**config.mk**
```make
export PLATFORM = asap7
export DESIGN_NAME = mario_sprite_fetch
export DESIGN_NICKNAME = d
export VERILOG_FILES = /design/src/rtl/mario_sprite_pkg.sv /design/src/rtl/mario_anim_fsm.sv /design/src/rtl/mario_sprite_fetch.sv
export SDC_FILE = /design/constraint.sdc
export NUM_CORES = 1
export LEC_CHECK = 0
export CAP_MARGIN = 20
export CORE_MARGIN = 1.5
export CORE_UTILIZATION = 60
export CORNER = TC
export DETAILED_ROUTE_END_ITERATION = 8
export DONT_BUFFER_PORTS = 1
export HOLD_SLACK_MARGIN = 8.0
export PLACE_DENSITY = 0.82
export SLEW_MARGIN = 10
export SYNTH_ARGS = -nofsm -noshare
export SYNTH_HDL_FRONTEND = slang
export SYNTH_SLANG_ARGS = --single-unit
```
**constraint.sdc**
```tcl
# times in ps, capacitances in fF
create_clock -name Clk -period 740 [get_ports Clk]
set_clock_uncertainty 5 [all_clocks]
set_input_delay 37 -clock Clk [delete_from_list [all_inputs] [get_ports Clk]]
set_output_delay 37 -clock Clk [all_outputs]
set_load 5 [all_outputs]
```
**src/rtl/mario_sprite_pkg.sv**
```systemverilog
// Shared geometry, key colour and animation types for the Mario sprite fetch path.
package mario_sprite_pkg;

    localparam int SPRITE_W      = 21;
    localparam int SPRITE_H      = 21;
    localparam int SPRITE_ADDR_W = 9;
    localparam int WALK_PERIOD   = 8;
    localparam int WALK_CNT_W    = $clog2(WALK_PERIOD);

    localparam logic [23:0] TRANSPARENT_KEY = 24'h800080;

    typedef enum logic [1:0] {
        STILL  = 2'd0,
        WALK_A = 2'd1,
        WALK_B = 2'd2,
        JUMP   = 2'd3
    } anim_state_t;

    // Row-major ROM address inside the sprite box; max 20*21+20 = 440.
    function automatic logic [SPRITE_ADDR_W-1:0] sprite_addr(
        input logic [4:0] row,
        input logic [4:0] col
    );
        logic [SPRITE_ADDR_W-1:0] addr;
        addr = SPRITE_ADDR_W'(row) * SPRITE_ADDR_W'(SPRITE_W) + SPRITE_ADDR_W'(col);
        return addr;
    endfunction

endpackage

```
**src/rtl/mario_anim_fsm.sv**
```systemverilog
// Per-frame animation state machine: STILL / WALK_A / WALK_B / JUMP, advanced on frame_start.
module mario_anim_fsm
    import mario_sprite_pkg::*;
(
    input  logic        Clk,
    input  logic        Reset_n,
    input  logic        frame_start,
    input  logic        moving,
    input  logic        airborne,
    output anim_state_t state
);

    anim_state_t             state_reg, state_next;
    logic [WALK_CNT_W-1:0]   walk_cnt_reg, walk_cnt_next;

    always_ff @(posedge Clk or negedge Reset_n) begin
        if (!Reset_n) begin
            state_reg    <= STILL;
            walk_cnt_reg <= '0;
        end else begin
            state_reg    <= state_next;
            walk_cnt_reg <= walk_cnt_next;
        end
    end

    always_comb begin
        state_next    = state_reg;
        walk_cnt_next = walk_cnt_reg;
        if (frame_start) begin
            if (airborne) begin
                state_next = JUMP;
            end else if (!moving) begin
                state_next    = STILL;
                walk_cnt_next = '0;
            end else if (state_reg == STILL || state_reg == JUMP) begin
                state_next    = WALK_A;
                walk_cnt_next = '0;
            end else begin
                walk_cnt_next = walk_cnt_reg + 1'b1;
                // Swap walk frames every WALK_PERIOD frames, on the counter wrap.
                if (walk_cnt_reg == WALK_CNT_W'(WALK_PERIOD - 1)) begin
                    state_next = (state_reg == WALK_A) ? WALK_B : WALK_A;
                end
            end
        end
    end

    assign state = state_reg;

endmodule

```
**src/rtl/mario_sprite_fetch.sv**
```systemverilog
// Two-stage sprite ROM front end: box test + address/bank select, then hit/colour with magenta keyed out.
// Optional MARIO_SPRITE_MIRROR_EN: mirror columns for left-facing Mario instead of using a separate ROM bank.
module mario_sprite_fetch
    import mario_sprite_pkg::*;
(
    input  logic        Clk,
    input  logic        Reset_n,
    input  logic        frame_start,
    input  logic        pixel_valid,
    input  logic [9:0]  DrawX,
    input  logic [9:0]  DrawY,
    input  logic [9:0]  Mario_X,
    input  logic [9:0]  Mario_Y,
    input  logic        facing_left,
    input  logic        moving,
    input  logic        airborne,
    output logic [8:0]  read_address,
    output logic [2:0]  sprite_sel,
    input  logic [23:0] rom_color,
    output logic        out_valid,
    output logic        sprite_hit,
    output logic [23:0] sprite_color
);

    anim_state_t anim_state;

    mario_anim_fsm u_anim_fsm (
        .Clk         (Clk),
        .Reset_n     (Reset_n),
        .frame_start (frame_start),
        .moving      (moving),
        .airborne    (airborne),
        .state       (anim_state)
    );

    logic face_q_reg;

    always_ff @(posedge Clk or negedge Reset_n) begin
        if (!Reset_n) begin
            face_q_reg <= 1'b0;
        end else if (frame_start) begin
            face_q_reg <= facing_left;
        end
    end

    // Axis 0 is X (width), axis 1 is Y (height); 11-bit math keeps origin+extent from wrapping.
    logic [1:0][10:0] beam_ext;
    logic [1:0][10:0] origin_ext;
    logic [1:0][4:0]  offset;
    logic [1:0]       axis_hit;

    assign beam_ext[0]   = {1'b0, DrawX};
    assign beam_ext[1]   = {1'b0, DrawY};
    assign origin_ext[0] = {1'b0, Mario_X};
    assign origin_ext[1] = {1'b0, Mario_Y};

    generate
        for (genvar gi = 0; gi < 2; gi++) begin : g_axis
            localparam int EXTENT = (gi == 0) ? SPRITE_W : SPRITE_H;
            assign axis_hit[gi] = (beam_ext[gi] >= origin_ext[gi]) &&
                                  (beam_ext[gi] <  origin_ext[gi] + 11'(EXTENT));
            assign offset[gi]   = 5'(beam_ext[gi] - origin_ext[gi]);
        end
    endgenerate

    logic                     in_box;
    logic [4:0]               col_eff;
    logic                     face_bank;
    logic [SPRITE_ADDR_W-1:0] addr_next;
    logic [2:0]               sel_next;

    assign in_box = &axis_hit;

`ifdef MARIO_SPRITE_MIRROR_EN
    assign col_eff   = face_q_reg ? (5'(SPRITE_W - 1) - offset[0]) : offset[0];
    assign face_bank = 1'b0;
`else
    assign col_eff   = offset[0];
    assign face_bank = face_q_reg;
`endif

    assign addr_next = in_box ? sprite_addr(offset[1], col_eff) : '0;
    // Uses the pre-update FSM/face state when frame_start coincides with a pixel.
    assign sel_next  = {face_bank, anim_state};

    logic                     in_box_s1_reg;
    logic                     valid_s1_reg;
    logic [SPRITE_ADDR_W-1:0] addr_s1_reg;
    logic [2:0]               sel_s1_reg;

    always_ff @(posedge Clk or negedge Reset_n) begin
        if (!Reset_n) begin
            in_box_s1_reg <= 1'b0;
            valid_s1_reg  <= 1'b0;
            addr_s1_reg   <= '0;
            sel_s1_reg    <= '0;
        end else begin
            in_box_s1_reg <= in_box;
            valid_s1_reg  <= pixel_valid;
            addr_s1_reg   <= addr_next;
            sel_s1_reg    <= sel_next;
        end
    end

    logic        hit_next;
    logic        out_valid_reg;
    logic        hit_reg;
    logic [23:0] color_reg;

    assign hit_next = valid_s1_reg && in_box_s1_reg && (rom_color != TRANSPARENT_KEY);

    always_ff @(posedge Clk or negedge Reset_n) begin
        if (!Reset_n) begin
            out_valid_reg <= 1'b0;
            hit_reg       <= 1'b0;
            color_reg     <= '0;
        end else begin
            out_valid_reg <= valid_s1_reg;
            hit_reg       <= hit_next;
            color_reg     <= hit_next ? rom_color : 24'h0;
        end
    end

    assign read_address = addr_s1_reg;
    assign sprite_sel   = sel_s1_reg;
    assign out_valid    = out_valid_reg;
    assign sprite_hit   = hit_reg;
    assign sprite_color = color_reg;

endmodule

```
**asap7_excerpts/config.mk**
```make
# Excerpt of asap7/config.mk
# A value set with ?= is a default, which the design's own settings replace.
export DONT_USE_CELLS          = *x1p*_ASAP7* *xp*_ASAP7*
export DONT_USE_CELLS          += SDF* ICG*
export IO_PLACER_H             ?= M4
export IO_PLACER_V             ?= M5
export MIN_ROUTING_LAYER       ?= M2
export MIN_CLK_ROUTING_LAYER   ?= M4
export MAX_ROUTING_LAYER       ?= M7
```
**asap7_excerpts/tech.lef**
```lef
# Excerpt of asap7/lef/asap7_tech_1x_201209.lef
LAYER M1
  TYPE ROUTING ;
  DIRECTION VERTICAL ;
  PITCH 0.036 ;
  WIDTH 0.018 ;
END M1
LAYER M2
  TYPE ROUTING ;
  DIRECTION HORIZONTAL ;
  WIDTH 0.018 ;
  PITCH 0.045 0.036 ;
END M2
LAYER M3
  TYPE ROUTING ;
  DIRECTION VERTICAL ;
  PITCH 0.036 ;
  WIDTH 0.018 ;
END M3
LAYER M4
  TYPE ROUTING ;
  DIRECTION HORIZONTAL ;
  PITCH 0.048 ;
  WIDTH 0.024 ;
END M4
LAYER M5
  TYPE ROUTING ;
  DIRECTION VERTICAL ;
  PITCH 0.048 ;
  WIDTH 0.024 ;
END M5
LAYER M6
  TYPE ROUTING ;
  DIRECTION HORIZONTAL ;
  PITCH 0.064 ;
  WIDTH 0.032 ;
END M6
LAYER M7
  TYPE ROUTING ;
  DIRECTION VERTICAL ;
  PITCH 0.064 ;
  WIDTH 0.032 ;
  TYPE ROUTING ;
  DIRECTION VERTICAL ;
END M7
# Excerpt of asap7/lef/asap7sc7p5t_28_R_1x_220121a.lef
SITE asap7sc7p5t
  CLASS CORE ;
  SIZE 0.054 BY 0.270 ;
END asap7sc7p5t
```
**asap7_excerpts/setRC.tcl**
```tcl
# Excerpt of asap7/setRC.tcl
# Resistance in kohm and capacitance in fF, per um of wire. Final timing uses extracted values instead.
set_layer_rc -layer M2 -resistance 4.62311E-02 -capacitance 1.84542E-01
set_layer_rc -layer M3 -resistance 3.63251E-02 -capacitance 1.53955E-01
set_layer_rc -layer M4 -resistance 2.03083E-02 -capacitance 1.89434E-01
set_layer_rc -layer M5 -resistance 1.93005E-02 -capacitance 1.71593E-01
set_layer_rc -layer M6 -resistance 1.18619E-02 -capacitance 1.76146E-01
set_layer_rc -layer M7 -resistance 1.25311E-02 -capacitance 1.47030E-01
set_wire_rc -signal -resistance 3.23151E-02 -capacitance 1.73323E-01
set_wire_rc -clock -resistance 5.13971E-02 -capacitance 1.44549E-01
```
**asap7_excerpts/cells.lib**
```liberty
/* An excerpt, not the whole library; the values are those that the flow read. Cells: for some kinds
   of gate, the type with the most total area after synthesis (run 1). It also covers part of the
   worst setup path after layout (run 1). Some of that path's arcs have their delay table, with only
   the index points near the path's slews and loads. Where several tables fit an arc's edges, the
   slowest sets its delay; tables that set no delay on this path are left out. Units and nominal
   conditions, the same in each file, are given once. Everything else is left out. */
/* asap7/lib/NLDM/asap7sc7p5t_AO_RVT_TT_nldm_211120.lib.gz */
library (asap7sc7p5t_AO_RVT_TT_nldm_211120) {
  delay_model : table_lookup;
  capacitive_load_unit (1,ff);
  leakage_power_unit : "1pW";
  time_unit : "1ps";
  voltage_unit : "1V";
  nom_temperature : 25;
  nom_voltage : 0.7;
  operating_conditions (PVT_0P7V_25C) {
    process : 1;
    temperature : 25;
    voltage : 0.7;
  }
  lu_table_template (delay_template_7x7_x1) {
    variable_1 : input_net_transition;
    variable_2 : total_output_net_capacitance;
  }
  cell (AO221x1_ASAP7_75t_R) {
    area : 0.1458;
    pin (Y) {
      direction : output;
      function : "(A1 * A2) + (B1 * B2) + (C)";
      timing () {
        related_pin : "B1";
        timing_sense : positive_unate;
        timing_type : combinational;
        when : "(A1 * !A2 * B2 * !C)";
        cell_fall (delay_template_7x7_x1) {
          index_1 ("10, 20");
          index_2 ("1.44, 2.88, 5.76, 11.52");
          values ( \
            "31.7204, 37.649, 47.9072, 67.0472", \
            "34.3809, 40.309, 50.6063, 69.7396" \
          );
        }
      }
    }
    pin (A1) {
      direction : input;
      capacitance : 0.47191;
    }
    pin (A2) {
      direction : input;
      capacitance : 0.437606;
    }
    pin (B1) {
      direction : input;
      capacitance : 0.517836;
    }
    pin (B2) {
      direction : input;
      capacitance : 0.484954;
    }
    pin (C) {
      direction : input;
      capacitance : 0.481658;
    }
  }
}
/* asap7/lib/NLDM/asap7sc7p5t_INVBUF_RVT_TT_nldm_220122.lib.gz */
library (asap7sc7p5t_INVBUF_RVT_TT_nldm_211120) {
  cell (INVx1_ASAP7_75t_R) {
    area : 0.04374;
    leakage_power () {
      value : 51.1588;
    }
    pin (Y) {
      direction : output;
      function : "!A";
    }
    pin (A) {
      direction : input;
      capacitance : 0.619928;
    }
  }
}
/* asap7/lib/NLDM/asap7sc7p5t_OA_RVT_TT_nldm_211120.lib.gz */
library (asap7sc7p5t_OA_RVT_TT_nldm_211120) {
  lu_table_template (delay_template_7x7_x1) {
    variable_1 : input_net_transition;
    variable_2 : total_output_net_capacitance;
  }
  cell (OA211x2_ASAP7_75t_R) {
    area : 0.11664;
    pin (Y) {
      direction : output;
      function : "(A1 * B * C) + (A2 * B * C)";
      timing () {
        related_pin : "C";
        timing_sense : positive_unate;
        timing_type : combinational;
        when : "(A1 * A2 * B)";
        cell_fall (delay_template_7x7_x1) {
          index_1 ("80, 160");
          index_2 ("1.44, 2.88, 5.76");
          values ( \
            "64.0913, 68.2256, 74.6866", \
            "86.499, 91.0953, 98.195" \
          );
        }
      }
    }
    pin (A1) {
      direction : input;
      capacitance : 0.488092;
    }
    pin (A2) {
      direction : input;
      capacitance : 0.516908;
    }
    pin (B) {
      direction : input;
      capacitance : 0.393812;
    }
    pin (C) {
      direction : input;
      capacitance : 0.404454;
    }
  }
}
/* asap7/lib/NLDM/asap7sc7p5t_SEQ_RVT_TT_nldm_220123.lib */
library (asap7sc7p5t_SEQ_RVT_TT_nldm_220123) {
  cell (DFFASRHQNx1_ASAP7_75t_R) {
    area : 0.37908;
    leakage_power () {
      value : 288.555;
    }
    pin (QN) {
      direction : output;
      function : "IQN";
    }
    pin (CLK) {
      direction : input;
      capacitance : 0.462899;
    }
    pin (D) {
      direction : input;
      capacitance : 0.561679;
    }
    pin (RESETN) {
      direction : input;
      capacitance : 0.73979;
    }
    pin (SETN) {
      direction : input;
      capacitance : 1.07945;
    }
    ff (IQN,IQNN) {
      clear : "!SETN";
      clocked_on : "CLK";
      next_state : "!D";
      preset : "!RESETN";
    }
  }
}
/* asap7/lib/NLDM/asap7sc7p5t_SIMPLE_RVT_TT_nldm_211120.lib.gz */
library (asap7sc7p5t_SIMPLE_RVT_TT_nldm_211120) {
  lu_table_template (delay_template_7x7_x1) {
    variable_1 : input_net_transition;
    variable_2 : total_output_net_capacitance;
  }
  cell (AND2x2_ASAP7_75t_R) {
    area : 0.08748;
    pin (Y) {
      direction : output;
      function : "(A * B)";
      timing () {
        related_pin : "A";
        timing_sense : positive_unate;
        timing_type : combinational;
        cell_rise (delay_template_7x7_x1) {
          index_1 ("20, 40, 80");
          index_2 ("1.44, 2.88");
          values ( \
            "23.1758, 26.7769", \
            "27.0086, 30.6699", \
            "32.5151, 36.3332" \
          );
        }
      }
    }
    pin (A) {
      direction : input;
      capacitance : 0.483326;
    }
    pin (B) {
      direction : input;
      capacitance : 0.526322;
    }
  }
  cell (FAx1_ASAP7_75t_R) {
    area : 0.20412;
    pin (CON) {
      direction : output;
      function : "(!A * !B) + (!A * !CI) + (!B * !CI)";
    }
    pin (SN) {
      direction : output;
      function : "(A * B * !CI) + (A * !B * CI) + (!A * B * CI) + (!A * !B * !CI)";
      timing () {
        related_pin : "CI";
        timing_sense : non_unate;
        timing_type : combinational;
        cell_fall (delay_template_7x7_x1) {
          index_1 ("10, 20, 40");
          index_2 ("5.76, 11.52");
          values ( \
            "132.937, 240.497", \
            "136.04, 243.568", \
            "142.082, 249.458" \
          );
        }
      }
    }
    pin (A) {
      direction : input;
      capacitance : 1.82696;
    }
    pin (B) {
      direction : input;
      capacitance : 1.99671;
    }
    pin (CI) {
      direction : input;
      capacitance : 1.49446;
    }
  }
  cell (NOR2x2_ASAP7_75t_R) {
    area : 0.1458;
    pin (Y) {
      direction : output;
      function : "(!A * !B)";
      timing () {
        related_pin : "B";
        timing_sense : negative_unate;
        timing_type : combinational;
        cell_rise (delay_template_7x7_x1) {
          index_1 ("10, 20");
          index_2 ("1.44, 2.88");
          values ( \
            "9.89096, 12.8734", \
            "12.4282, 16.01" \
          );
        }
      }
    }
    pin (A) {
      direction : input;
      capacitance : 1.93079;
    }
    pin (B) {
      direction : input;
      capacitance : 2.05083;
    }
  }
  cell (OR4x1_ASAP7_75t_R) {
    area : 0.10206;
    pin (Y) {
      direction : output;
      function : "(A) + (B) + (C) + (D)";
      timing () {
        related_pin : "D";
        timing_sense : positive_unate;
        timing_type : combinational;
        cell_fall (delay_template_7x7_x1) {
          index_1 ("10, 20");
          index_2 ("1.44, 2.88");
          values ( \
            "41.7428, 48.3407", \
            "43.6281, 50.2253" \
          );
        }
      }
    }
    pin (A) {
      direction : input;
      capacitance : 0.596175;
    }
    pin (B) {
      direction : input;
      capacitance : 0.551855;
    }
    pin (C) {
      direction : input;
      capacitance : 0.547777;
    }
    pin (D) {
      direction : input;
      capacitance : 0.567232;
    }
  }
  cell (XNOR2x1_ASAP7_75t_R) {
    area : 0.17496;
    pin (Y) {
      direction : output;
      function : "(A * B) + (!A * !B)";
      timing () {
        related_pin : "B";
        timing_sense : positive_unate;
        timing_type : combinational;
        when : "A";
        cell_fall (delay_template_7x7_x1) {
          index_1 ("20, 40, 80");
          index_2 ("1.44, 2.88");
          values ( \
            "25.1206, 29.5674", \
            "30.9651, 35.5032", \
            "39.0664, 43.6352" \
          );
        }
      }
    }
    pin (A) {
      direction : input;
      capacitance : 1.51956;
    }
    pin (B) {
      direction : input;
      capacitance : 1.51635;
    }
  }
  cell (XNOR2x2_ASAP7_75t_R) {
    area : 0.16038;
    leakage_power () {
      value : 236.537;
    }
    pin (Y) {
      direction : output;
      function : "(A * B) + (!A * !B)";
    }
    pin (A) {
      direction : input;
      capacitance : 0.972655;
    }
    pin (B) {
      direction : input;
      capacitance : 0.940348;
    }
  }
}
```
# Yosys cells after proc, flatten, opt, wreduce, memory -nomap -nowiden
# Cells that the tools add are included.
# W data, S select, Z words.
op_classes:
  n_addsub: 6
  mul: 1
  n_lt_le_gt_ge: 4
  n_eq_ne: 5
  mux: 9
  n_bitwise: 1
  n_reduce_logical: 9
ops:
  columns: ["operator", "count"]
  rows:
  - ["$mux W24", 1]
  - ["$ne A24 B24 Y1 const B", 1]
  - ["$add A10 B5 Y11 const B", 2]
  - ["$lt A10 B11 Y1", 2]
  - ["$ge A10 B10 Y1", 2]
  - ["$mux W2", 5]
  - ["$sub A5 B5 Y5", 2]
  - ["$add A9 B5 Y9", 1]
  - ["$mul A5 B5 Y9 const B", 1]
  - ["$mux W9", 1]
  - ["$mux W3", 2]
  - ["$reduce_and A2 Y1", 3]
  - ["$logic_and A1 B1 Y1", 4]
  - ["$ne A4 B1 Y1 const B", 1]
  - ["$add A3 B1 Y3 const B", 1]
  - ["$eq A3 B3 Y1 const B", 1]
  - ["$eq A2 B1 Y1 const B", 1]
  - ["$eq A2 B2 Y1 const B", 1]
  - ["$logic_not A2 Y1", 1]
  - ["$logic_or A1 B1 Y1", 1]
  - ["$not A1 Y1", 1]
totals:
  register_bits: 46
  output_inout_bits: 38
  elab_cells: 45

# Logic depth before layout (Yosys ltp)
# Gate-level depths: netlist (run 1).
depth:
  ltp_word: 6
  depth_mapped: 14

# By module
# From an unflattened synthesis (run 1), not the netlist that was laid out.
hier_totals:
  cells_unflattened: 423
  hier_area_um2: 54.427
by_module_without_submodules:
  columns: ["mod", "n_inst", "cells_per_inst", "area_per_inst_um2", "seq_area_each_um2"]
  rows:
  - ["mario_sprite_fetch", 1, 389, 49.776, 15.542]
  - ["mario_anim_fsm", 1, 34, 4.651, 1.895]

# Worst setup path after synthesis (run 1)
# OpenSTA, ideal clock, no wires.
synth_timing:
  path_type: "input-to-reg"
  from: "input DrawY[0]"
  to: "register addr_s1_reg[6], in the netlist read_address[6]"
  setup_ps: 19.0
  arrival_ps: 465.5
  path_slack_ps: 250.5
  cell_stages: 14
  path_buffers: 1
  cell_sequence: "INVx1 AND2x2 FAx1 XNOR2x2 XNOR2x2 INVx1 BUFx3 FAx1 OR2x2 MAJx2 NOR2x1 AO221x1 XOR2x2 NOR2x2"
synth_via:
  elab_chain_cells: 4
synth_lines:
  columns: ["element", "line", "source"]
  rows:
  - ["start: declaration", "mario_sprite_fetch.sv:11", "input logic [9:0] DrawY,"]
  - ["$sub A5 B5 Y5 (tied with other cells)", "mario_sprite_fetch.sv:62", "assign offset[gi] = 5'(beam_ext[gi] - origin_ext[gi]);"]
  - ["$mul A5 B5 Y9 or $logic_and A1 B1 Y1 (tied branches)", "mario_sprite_pkg.sv:25, mario_sprite_fetch.sv:60", null]
  - ["$add A9 B5 Y9 or $reduce_and A2 Y1 (tied branches)", "mario_sprite_pkg.sv:25, mario_sprite_fetch.sv:72", null]
  - ["$mux W9 (*)", "mario_sprite_fetch.sv:82", "assign addr_next = in_box ? sprite_addr(offset[1], col_eff) : '0;"]
  - ["named net addr_next[6]", "mario_sprite_fetch.sv:69", "logic [SPRITE_ADDR_W-1:0] addr_next;"]
  - ["end signal: assignment", "mario_sprite_fetch.sv:100", "addr_s1_reg <= addr_next;"]
  - ["end: declaration", "mario_sprite_fetch.sv:88", "logic [SPRITE_ADDR_W-1:0] addr_s1_reg;"]
# Mark *: on every way through the listed nets, which the timed path passes. The rest lies on a longest branch.
# A chain may end at the register's enable or synchronous reset.

# Worst setup path in the final report (run 1)
# Same ends and word-level chain as after synthesis.

# The excerpt's cells in the synthesized netlist (run 1)
synth_cell_usage:
  columns: ["cell", "count", "area_um2"]
  rows:
  - ["DFFASRHQNx1", 46, 17.438]
  - ["XNOR2x2", 34, 5.453]
  - ["INVx1", 82, 3.587]
  - ["AND2x2", 38, 3.324]
  - ["OA211x2", 11, 1.283]
  - ["AO221x1", 7, 1.021]
  - ["NOR2x2", 7, 1.021]
  - ["FAx1", 4, 0.816]
  - ["OR4x1", 6, 0.612]
  - ["XNOR2x1", 1, 0.175]
  - ["types not in the excerpt (33)", 182, 20.048]
  - ["total", 418, 54.777]

# Worst setup path after layout (run 1), arc by arc
# Loads are pin plus wire capacitance. Wire resistance can move a delay away from a plain table lookup.
layout_launch:
  path_type: "input-to-reg"
  input_arrival_ps: 37.0
layout_arcs:
  columns: ["cell", "arc", "edges", "wire_delay_in_ps", "in_slew_ps", "fanout", "output_load_fF", "cell_delay_ps"]
  rows:
  - ["INVx1", "A to Y", "fall to rise", 0.1, 0.2, 6, 5.41, 23.7]
  - ["AND2x2", "A to Y", "rise to rise", 0.2, 51.8, 1, 1.54, 28.9]
  - ["FAx1", "CI to SN", "rise to fall", 0.1, 13.0, 7, 5.96, 134.7]
  - ["INVx1", "A to Y", "fall to rise", 0.9, 144.5, 5, 5.32, 67.5]
  - ["FAx1", "A to CON", "rise to fall", 0.3, 82.3, 7, 5.04, 58.3]
  - ["OA211x2", "C to Y", "fall to fall", 0.2, 82.4, 1, 0.64, 62.4]
  - ["OR4x1", "D to Y", "fall to fall", 0.1, 14.2, 1, 1.53, 42.9]
  - ["XNOR2x1", "B to Y", "fall to fall", 0.0, 20.1, 2, 1.87, 26.4]
  - ["AO221x1", "B1 to Y", "fall to fall", 0.2, 19.2, 4, 4.07, 44.2]
  - ["XOR2x2", "A to Y", "fall to fall", 0.3, 35.6, 1, 2.07, 37.4]
  - ["NOR2x2", "B to Y", "fall to rise", 0.1, 14.5, 1, 0.61, 9.2]
layout_path_end:
  arrival_ps: 575.1
  t_required_ps: 769.8
  path_slack_ps: 194.7

==> metrics.yaml, run 1 <==
status: "finished clean"
synth.avg_cell_area_um2: 0.131
wl_per_cell_um: 1.88
slew_headroom_pct: 39.8
drt-vias-per-instance: 6.60
fmax_mhz: 1830
cts_inserted_buffers: 5
cp_max_fo: 7
finalSetupTns_ps: 0
comb_power_share_pct: 58.2
clk_pin_slew_ps: 42
synthCells: 418
drt_iter0_markers: 112
areaGrowthSynthToFinish_pct: 18.2
clock_latency_ps: 55
hp-class: "in2async"
arrival_ps: 575
synth_top_cell_by_area: "DFFASRHQNx1"
largest_register_ffs: 24
synth_most_common_cell: "INVx1"
power.density_mw_per_mm2: 3580
hold_viol_final: 0
syn_area_um2: 54.8
power_frac_clock_pct: 17.2
finalCritPeriodShare_pct: 73.7
cts.sinks: 46
drcViolationCount: 0
grt_usage_pct: 8.87
rsz0062_at_grt: "false"
dr.pass1.iters: 2
cts_setup_buffers: 0
synthTopCellsByCount: "INVx1 (82), DFFASRHQNx1 (46), AND2x2 (38), XNOR2x2 (34), AO21x1 (25)"
grt_pass1_vias: 3933
crit_required_ps: 770
drive_above_1_share_pct: 46.8
rows: 34
dieArea_um2: 158
max_slew.worst_pin.slew_ps: 192
drtAntennaViolNets: 0
maxCapViolations: 0
netSwitchingPower_uw: 91.7
dpl.cell_count: 520
core_um2: 87.2
grt_overflow: 0
vias: 4057
die_w_um: 12.6
worstReg2RegStart: "u_anim_fsm.state[1]"
r2r_slack_ps: 483
dp_slack_ps: 126
async_reset_ff_share_pct: 100
peakVddDrop_v: 0.00132
post-route-cell-area_um2: 64.8
grt_max_degree: 47
min_period_ps: 545
ctsHoldBuffers: 86
cts_tree: "built"
fin_nets: 621
cts_root_buf: "BUFx2"
cpMaxStageDelayCell: "FAx1"
cts_buffer_depth: 2
r2r_end: "u_anim_fsm.state[0]"
post-dp-hpwl_um: 823
power_frac_seq_pct: 24.6
synth_top_area_share_pct: 31.8
ys_types: 43
synth_flop_cell: "DFFASRHQNx1"
io_buffers: 0
drv_slew: 0
initial_core_util_pct: 62.8
setup_ws_ps: 195
place_congestion: 0.570
diodes: 0
synthTopCellsByArea: "DFFASRHQNx1 (32%), XNOR2x2 (10%), INVx1 (6.5%), AND2x2 (6.1%), AO21x1 (4.0%)"
p_int_uw: 140
fill_cells: 360
slowest_delay_ps: 135
placed_area_um2: 57.6
ys_ff_latch: 46
endpoint_kind: "flop"
r2r_cells: 6
final_util_pct: 74.2
cp_cell_sequence: "INVx1 > AND2x2 > FAx1 > INVx1 > FAx1 > OA211x2 > OR4x1 > XNOR2x1 > AO221x1 > XOR2x2 > NOR2x2"
p_leak_nw: 44.4
cts_resized: 0
crit_type: "in2reg"
p_total_uw: 232
grt_first_pass_wirelength_um: 1880
whs_ps: 5.23
ioPinCount: 109
p_sw_share_pct: 39.5
yosys_warnings: 1
htree_levels: 2
wirelength_um: 1160
seq_area_frac_synth_pct: 31.8
layoutNonFillerInstCount: 615
die_height_um: 12.6
setup_violations: 0
cp-start-kind: "input pin"
cell usage in the layout, fill, tap and decap left out, types with 3 or more instances in the layout:
| cell type | count |
|---|---|
| AND2x2 | 38 |
| AND3x1 | 10 |
| AO21x1 | 25 |
| AO221x1 | 7 |
| AO22x1 | 3 |
| AOI21x1 | 6 |
| AOI22x1 | 5 |
| BUFx2 | 92 |
| DFFASRHQNx1 | 46 |
| FAx1 | 4 |
| INVx1 | 82 |
| MAJx2 | 16 |
| NAND2x1 | 21 |
| NOR2x1 | 6 |
| NOR2x2 | 7 |
| OA211x2 | 11 |
| OA21x2 | 19 |
| OA22x2 | 4 |
| OAI21x1 | 6 |
| OR2x2 | 11 |
| OR3x1 | 7 |
| OR4x1 | 6 |
| OR5x1 | 4 |
| TIEHIx1 | 46 |
| XNOR2x2 | 34 |
| XOR2x2 | 9 |
critical path, delay by kind of cell:
| kind | cells | cell delay [ps] |
|---|---|---|
| xor gates and xnor gates | 2 | 64 |
| adders and majority gates | 2 | 193 |
| and+or+nand+nor | 3 | 81 |
| buffers and inverters | 2 | 91 |
| AOI/OAI and AO/OA | 2 | 107 |
worst max path at each step:
stage,start,endpoint,slack [ps],cells after the start
2_1_floorplan,DrawY[0],read_address[6],251,14
3_3_place_gp,DrawY[0],read_address[6],140,11
3_5_place_dp,DrawY[0],read_address[6],126,11
4_1_cts,DrawY[0],read_address[6],190,11
5_1_grt,DrawY[0],read_address[6],173,11
6_report,DrawY[0],read_address[6],195,11
kinds of logic after synthesis:
| group | count (synthesis) | synth area share [%] |
|---|---|---|
| AOI/OAI and AO/OA | 98 | 21.4 |
| adders and majority gates | 20 | 5.32 |
| xor gates and xnor gates | 44 | 12.9 |
| other | 1 | 0.0799 |
| buffers and inverters | 95 | 8.81 |
| DFF | 46 | 31.8 |
| and+or+nand+nor | 114 | 19.7 |
layout make-up:
class	instances	area, µm²	area share, %
Clock buffer	7	0.714	1.10
Inverter	84	3.70	5.72
Tap cell	68	1.98	3.06
Multi-Input combinational cell	276	32.5	50.1
Sequential cell	46	17.4	26.9
Tie cell	46	2.01	3.11
Timing Repair Buffer	87	6.34	9.79
Clock inverter	1	0.102	0.158
routing by layer:
metal / vias to the layer above / track usage, % / routed length [µm]
M1: 1577 / - / -
M5: 4 / 4.54 / 88
M3: 303 / 19.0 / 580
M6: 0 / 0 / 0
M4: 65 / 3.12 / 153
M2: 2108 / 16.6 / 333
M7: - / 0 / 0
power groups by stage:
| stage | clock network (mW) | logic [mW] | registers (mW) |
|---|---|---|---|
| after floorplan | 0 | 0.122 | 0.0582 |
| after global placement | 0 | 0.125 | 0.0585 |
| after detailed placement | 0 | 0.127 | 0.0586 |
| after CTS | 0.0399 | 0.135 | 0.0568 |
| after global routing | 0.0418 | 0.141 | 0.0574 |
| final | 0.0399 | 0.135 | 0.0570 |
No activity file was read; power rests on OpenSTA's default activity.
==> inputs of run 2 (changes only) <==
Settings changed: ABC_AREA set to 1.
Clock period 740 ps to 528 ps, I/O delays scaled along.
==> metrics.yaml, run 2 <==
status: "finished clean"
diodes: 0
cpMaxStageDelayCell: "FAx1"
die_w_um: 12.7
syn_area_um2: 56.3
clock_latency_ps: 59
ys_ff_latch: 46
grt_use_m4_pct: 4.32
slew_headroom_pct: 39.7
p_total_uw: 319
max_slew.worst_pin.slew_ps: 193
cts_buffer_depth: 2
layoutNonFillerInstCount: 699
final_cell_mix: "BUFx2 (114), INVx1 (112), NOR2x1 (53)"
htree_levels: 2
synthTopCellsByCount: "INVx1 (112), NOR2x1 (53), DFFASRHQNx1 (46), NAND2x1 (35), AOI21x1 (26)"
fin_nets: 703
ys_types: 39
areaGrowthSynthToFinish_pct: 22.3
finalCritPeriodShare_pct: 86.5
r2r_end: "sprite_color[7]"
synth_top_cell_by_area: "DFFASRHQNx1"
dpl.cell_count: 582
placed_area_um2: 60.1
synthTopCellsByArea: "DFFASRHQNx1 (31%), INVx1 (8.7%), NOR2x1 (8.2%), XOR2x2 (7.1%), NAND2x1 (5.4%)"
cp_max_fo: 6
synth.avg_cell_area_um2: 0.120
r2r_slack_ps: 206
wl_per_cell_um: 1.79
grt_first_pass_wirelength_um: 1970
cts_inserted_buffers: 5
slowest_delay_ps: 133
final_common_cell: "BUFx2"
fmax_mhz: 2190
post-dp-hpwl_um: 856
grt_overflow: 0
async_reset_ff_share_pct: 100
endpoint_kind: "flop"
cts_root_buf: "BUFx2"
io_buffers: 0
wirelength_um: 1250
drt-vias-per-instance: 6.20
cts_tree: "built"
grt_pass1_vias: 4299
use_m3_pct: 19.8
largest_register_ffs: 24
cts.sinks: 46
grt_max_degree: 47
dieArea_um2: 161
cts_setup_buffers: 0
initial_core_util_pct: 61.6
rows: 35
rsz0062_at_grt: "false"
dr.pass1.iters: 4
place_congestion: 0.565
cp-start-kind: "input pin"
maxCapViolations: 0
worstReg2RegStart: "valid_s1_reg"
power.density_mw_per_mm2: 4630
hp-class: "in2reg"
min_period_ps: 457
finalSetupTns_ps: 0
drtAntennaViolNets: 0
synth_flop_cell: "DFFASRHQNx1"
die_height_um: 12.7
clk_pin_slew_ps: 48
top_usage_layer: "M3"
hold_viol_final: 0
p_leak_nw: 46.0
seq_area_frac_synth_pct: 31.0
core_um2: 91.3
worstSetupEndpoint: "read_address[7]"
drive_above_1_share_pct: 34.7
arrival_ps: 490
crit_required_ps: 561
synth_most_common_cell: "INVx1"
peakVddDrop_v: 0.00234
ioPinCount: 109
drv_slew: 0
post-route-cell-area_um2: 68.8
cp-startpoint: "DrawY[0]"
drcViolationCount: 0
vias: 4331
drt_iter0_markers: 93
final_util_pct: 75.4
cp_cell_sequence: "INVx2 > NAND2x2 > INVx3 > FAx1 > INVx1 > FAx1 > INVx1 > MAJx2 > NOR2x1 > INVx2 > AOI21x1 > OAI21x1 > AND2x4 > NOR2x2"
setup_violations: 0
r2r_cells: 6
grt_usage_pct: 9.17
gr-usage-m2_pct: 16.2
yosys_warnings: 1
crit_type: "in2reg"
synthCells: 469
synth_top_area_share_pct: 31.0
## run 2: cell types whose count changed after synthesis, moves of 10 or more
| cell | before | now |
|---|---|---|
| AND2x2 | 38 | 24 |
| AOI21x1 | 6 | 26 |
| INVx1 | 82 | 112 |
| MAJx2 | 16 | 4 |
| NAND2x1 | 21 | 35 |
| NOR2x1 | 6 | 53 |
| OA211x2 | 11 | 1 |
| OA21x2 | 19 | 7 |
| OAI21x1 | 6 | 22 |
| XNOR2x2 | 34 | 8 |
| XOR2x2 | 9 | 25 |
## run 2: area by class of cell
class	count	area, µm²
well taps	70	2.04
clock buffers	6	0.569
multi-input cells	297	33.0
tie cells	46	2.01
fillers	413	22.5
inverters	123	5.61
clock inverters	2	0.190
flip-flops and latches	46	17.4
repair buffers	109	7.95
## run 2: worst min path at each step
stage                  startpoint                          to  slack, ps  depth (start not counted)
floorplan                 Reset_n                   face_bank        0.2                          0
global placement          Reset_n  u_anim_fsm.walk_cnt_reg[1]          1                          0
detailed placement        Reset_n  u_anim_fsm.walk_cnt_reg[1]          1                          0
CTS                  rom_color[3]             sprite_color[3]          8                          5
global route        rom_color[23]            sprite_color[23]          9                          4
finish               rom_color[4]             sprite_color[4]         10                          5
## run 2: cells by family (layout without fill, tap and decap cells)
group	after synthesis	count (layout)	share of synthesized area (%)
AOI/OAI and AO/OA	94	94	19.2
xor gates and xnor gates	35	35	10.0
adders and majority gates	8	8	2.38
buffers and inverters	125	240	10.2
DFF	46	46	31.0
other	1	46	0.0777
and+or+nand+nor	160	160	27.1
## run 2: critical path: cells and delay by family
family                   cells  cell delay (ps)
adder cells (fa/ha/maj)      3              242
AO/OA/AOI/OAI                2               38
AND/OR/NAND/NOR              4               64
buffers and inverters        5              117
## run 2: timing repair
action | CTS | global route
hold buffers | 102 | 7
gates resized for setup | 0 | 0
hold endpoints to repair | 85 | 7
## run 2: power breakdown
| group | switching (mW) | internal [mW] |
|---|---|---|
| Clock | 0.0350 | 0.0198 |
| Combinational | 0.109 | 0.0811 |
| Sequential | 0.00306 | 0.0705 |
| Total | 0.147 | 0.171 |
## run 2: stage by stage
step / setup WS, ps / hold slack, ps
after floorplan: 123 / 0.237
after global placement: 22.2 / 1.08
after detailed placement: 9.48 / 1.21
after CTS: 72.1 / 8.11
after global routing: 55.7 / 8.72
final: 71.2 / 9.99
## run 2: layer usage
layer	vias to the layer above	wire length [µm]	share of wire [%]
M7	-	0	0
M6	0	0	0
M5	0	94	7.5
M4	66	176	14
M3	310	632	51
M2	2254	347	28
M1	1701	-	-
==> inputs of run 3 (changes only) <==
Settings changed: GPL_TIMING_DRIVEN set to 0, SKIP_LAST_GASP set to 1.
Clock period 528 ps to 422 ps, I/O delays scaled along.
==> metrics.yaml, run 3 (same netlist as run 2, synthesis figures left out) <==
clk_pin_slew_ps: 44
initial_core_util_pct: 61.6
r2r_cells: 10
final_common_cell: "BUFx2"
cts_setup_buffers: 0
layoutNonFillerInstCount: 717
io_buffers: 0
peakVddDrop_v: 0.00295
cts_inserted_buffers: 5
fmax_mhz: 2730
grt_overflow: 0
route.m3.wl_um: 681
dr.pass1.iters: 4
dp_slack_ps: -2.69
dpl.cell_count: 584
rows: 35
r2r_slack_ps: 118
cts.sinks: 46
drive_above_1_share_pct: 36.5
p_leak_nw: 47.5
grt_usage_pct: 9.91
cp-start-kind: "input pin"
largest_register_ffs: 24
clock_latency_ps: 57
arrival_ps: 399
p_total_uw: 407
post-dp-hpwl_um: 858
fin_nets: 721
drcViolationCount: 0
finalSetupTns_ps: 0
areaGrowthSynthToFinish_pct: 24.8
cts_buffer_depth: 2
hold_viol_final: 0
rsz0062_at_grt: "false"
fill_cells: 380
place_congestion: 0.548
dieArea_um2: 161
slew_headroom_pct: 39.9
drv_slew: 0
vias: 4374
drt_iter0_markers: 57
cpMaxStageDelayCell: "FAx1"
wl_m4_um: 171
cts_root_buf: "BUFx2"
final_cell_mix: "BUFx2 (132), INVx1 (112), NOR2x1 (53)"
finalCritPeriodShare_pct: 86.8
cp_cell_sequence: "INVx2 > NAND2x2 > INVx3 > FAx1 > BUFx2 > INVx1 > AOI21x1 > NOR2x2 > AO21x1 > XOR2x2 > NOR2x2 > AO21x1 > OAI21x1 > OAI21x1 > NOR2x2"
setup_violations: 0
die_height_um: 12.7
power.density_mw_per_mm2: 5800
wl_per_cell_um: 1.81
worstReg2RegStart: "u_anim_fsm.state[0]"
crit_required_ps: 454
endpoint_kind: "flop"
wirelength_um: 1300
grt_max_degree: 47
diodes: 0
wl_m2_um: 358
max_slew.worst_pin.slew_ps: 192
r2r_end: "u_anim_fsm.state[0]"
hp-class: "in2async"
min_period_ps: 366
setup_ws_ps: 55.7
cts_resized: 0
crit_top_cell: "NOR2x2"
status: "finished clean"
cpLargestDelayFamily: "compound AO/OA/AOI/OAI gates"
cts_tree: "built"
critPathBufInv: 4
slowest_delay_ps: 49
grt_first_pass_wirelength_um: 2100
htree_levels: 2
crit_type: "in2reg"
ctsHoldBuffers: 119
drtAntennaViolNets: 0
core_um2: 91.3
maxCapViolations: 0
die_w_um: 12.7
ioPinCount: 109
grt_pass1_vias: 4461
drt-vias-per-instance: 6.10
cp_max_fo: 6
-- run 3: power by group --
group,internal (mW),switching (mW),leakage (nW)
logic,0.104,0.139,39.6
registers,0.0882,0.00391,6.87
clock network,0.0311,0.0414,0.989
-- run 3: layer usage --
metal	track usage, %	vias up	share of wire (%)
M1	-	1737	-
M2	16.8	2286	28
M3	22.6	275	53
M4	4.20	74	13
M5	4.42	2	6.6
M6	0	0	0
M7	0	-	0
-- run 3: worst max path at each step --
stage | from | endpoint | slack [ps] | cells after the start
4_1_cts | DrawY[0] | read_address[7] | 57 | 15
5_1_grt | DrawY[0] | read_address[7] | 40 | 16
6_report | DrawY[0] | read_address[7] | 56 | 15
3_3_place_gp | DrawY[0] | read_address[8] | 0.8 | 16
2_1_floorplan | DrawY[0] | read_address[7] | 23 | 15
3_5_place_dp | DrawY[0] | read_address[7] | -3 | 15
-- run 3: metrics by stage --
stage                     hold slack, ps  instance area (µm²)  util [%]
after global routing                8.93                 70.2      76.9
after detailed placement           -4.15                 60.3      66.0
final                               7.09                 70.2      76.9
after CTS                          -13.9                 69.8      76.4
after floorplan                    -5.06                 58.2         -
after global placement             -4.03                 60.3      66.0
-- run 3: cell type report --
class	instances	area, µm²	area share (%)
buffer	2	0.146	0.208
tie	46	2.01	2.86
sequential	46	17.4	24.8
multi-input combinational	297	33.0	47.0
clock buffer	7	0.744	1.06
timing repair buffer	125	9.11	13.0
inverter	123	5.61	7.99
tap	70	2.04	2.91
clock inverter	1	0.0875	0.125
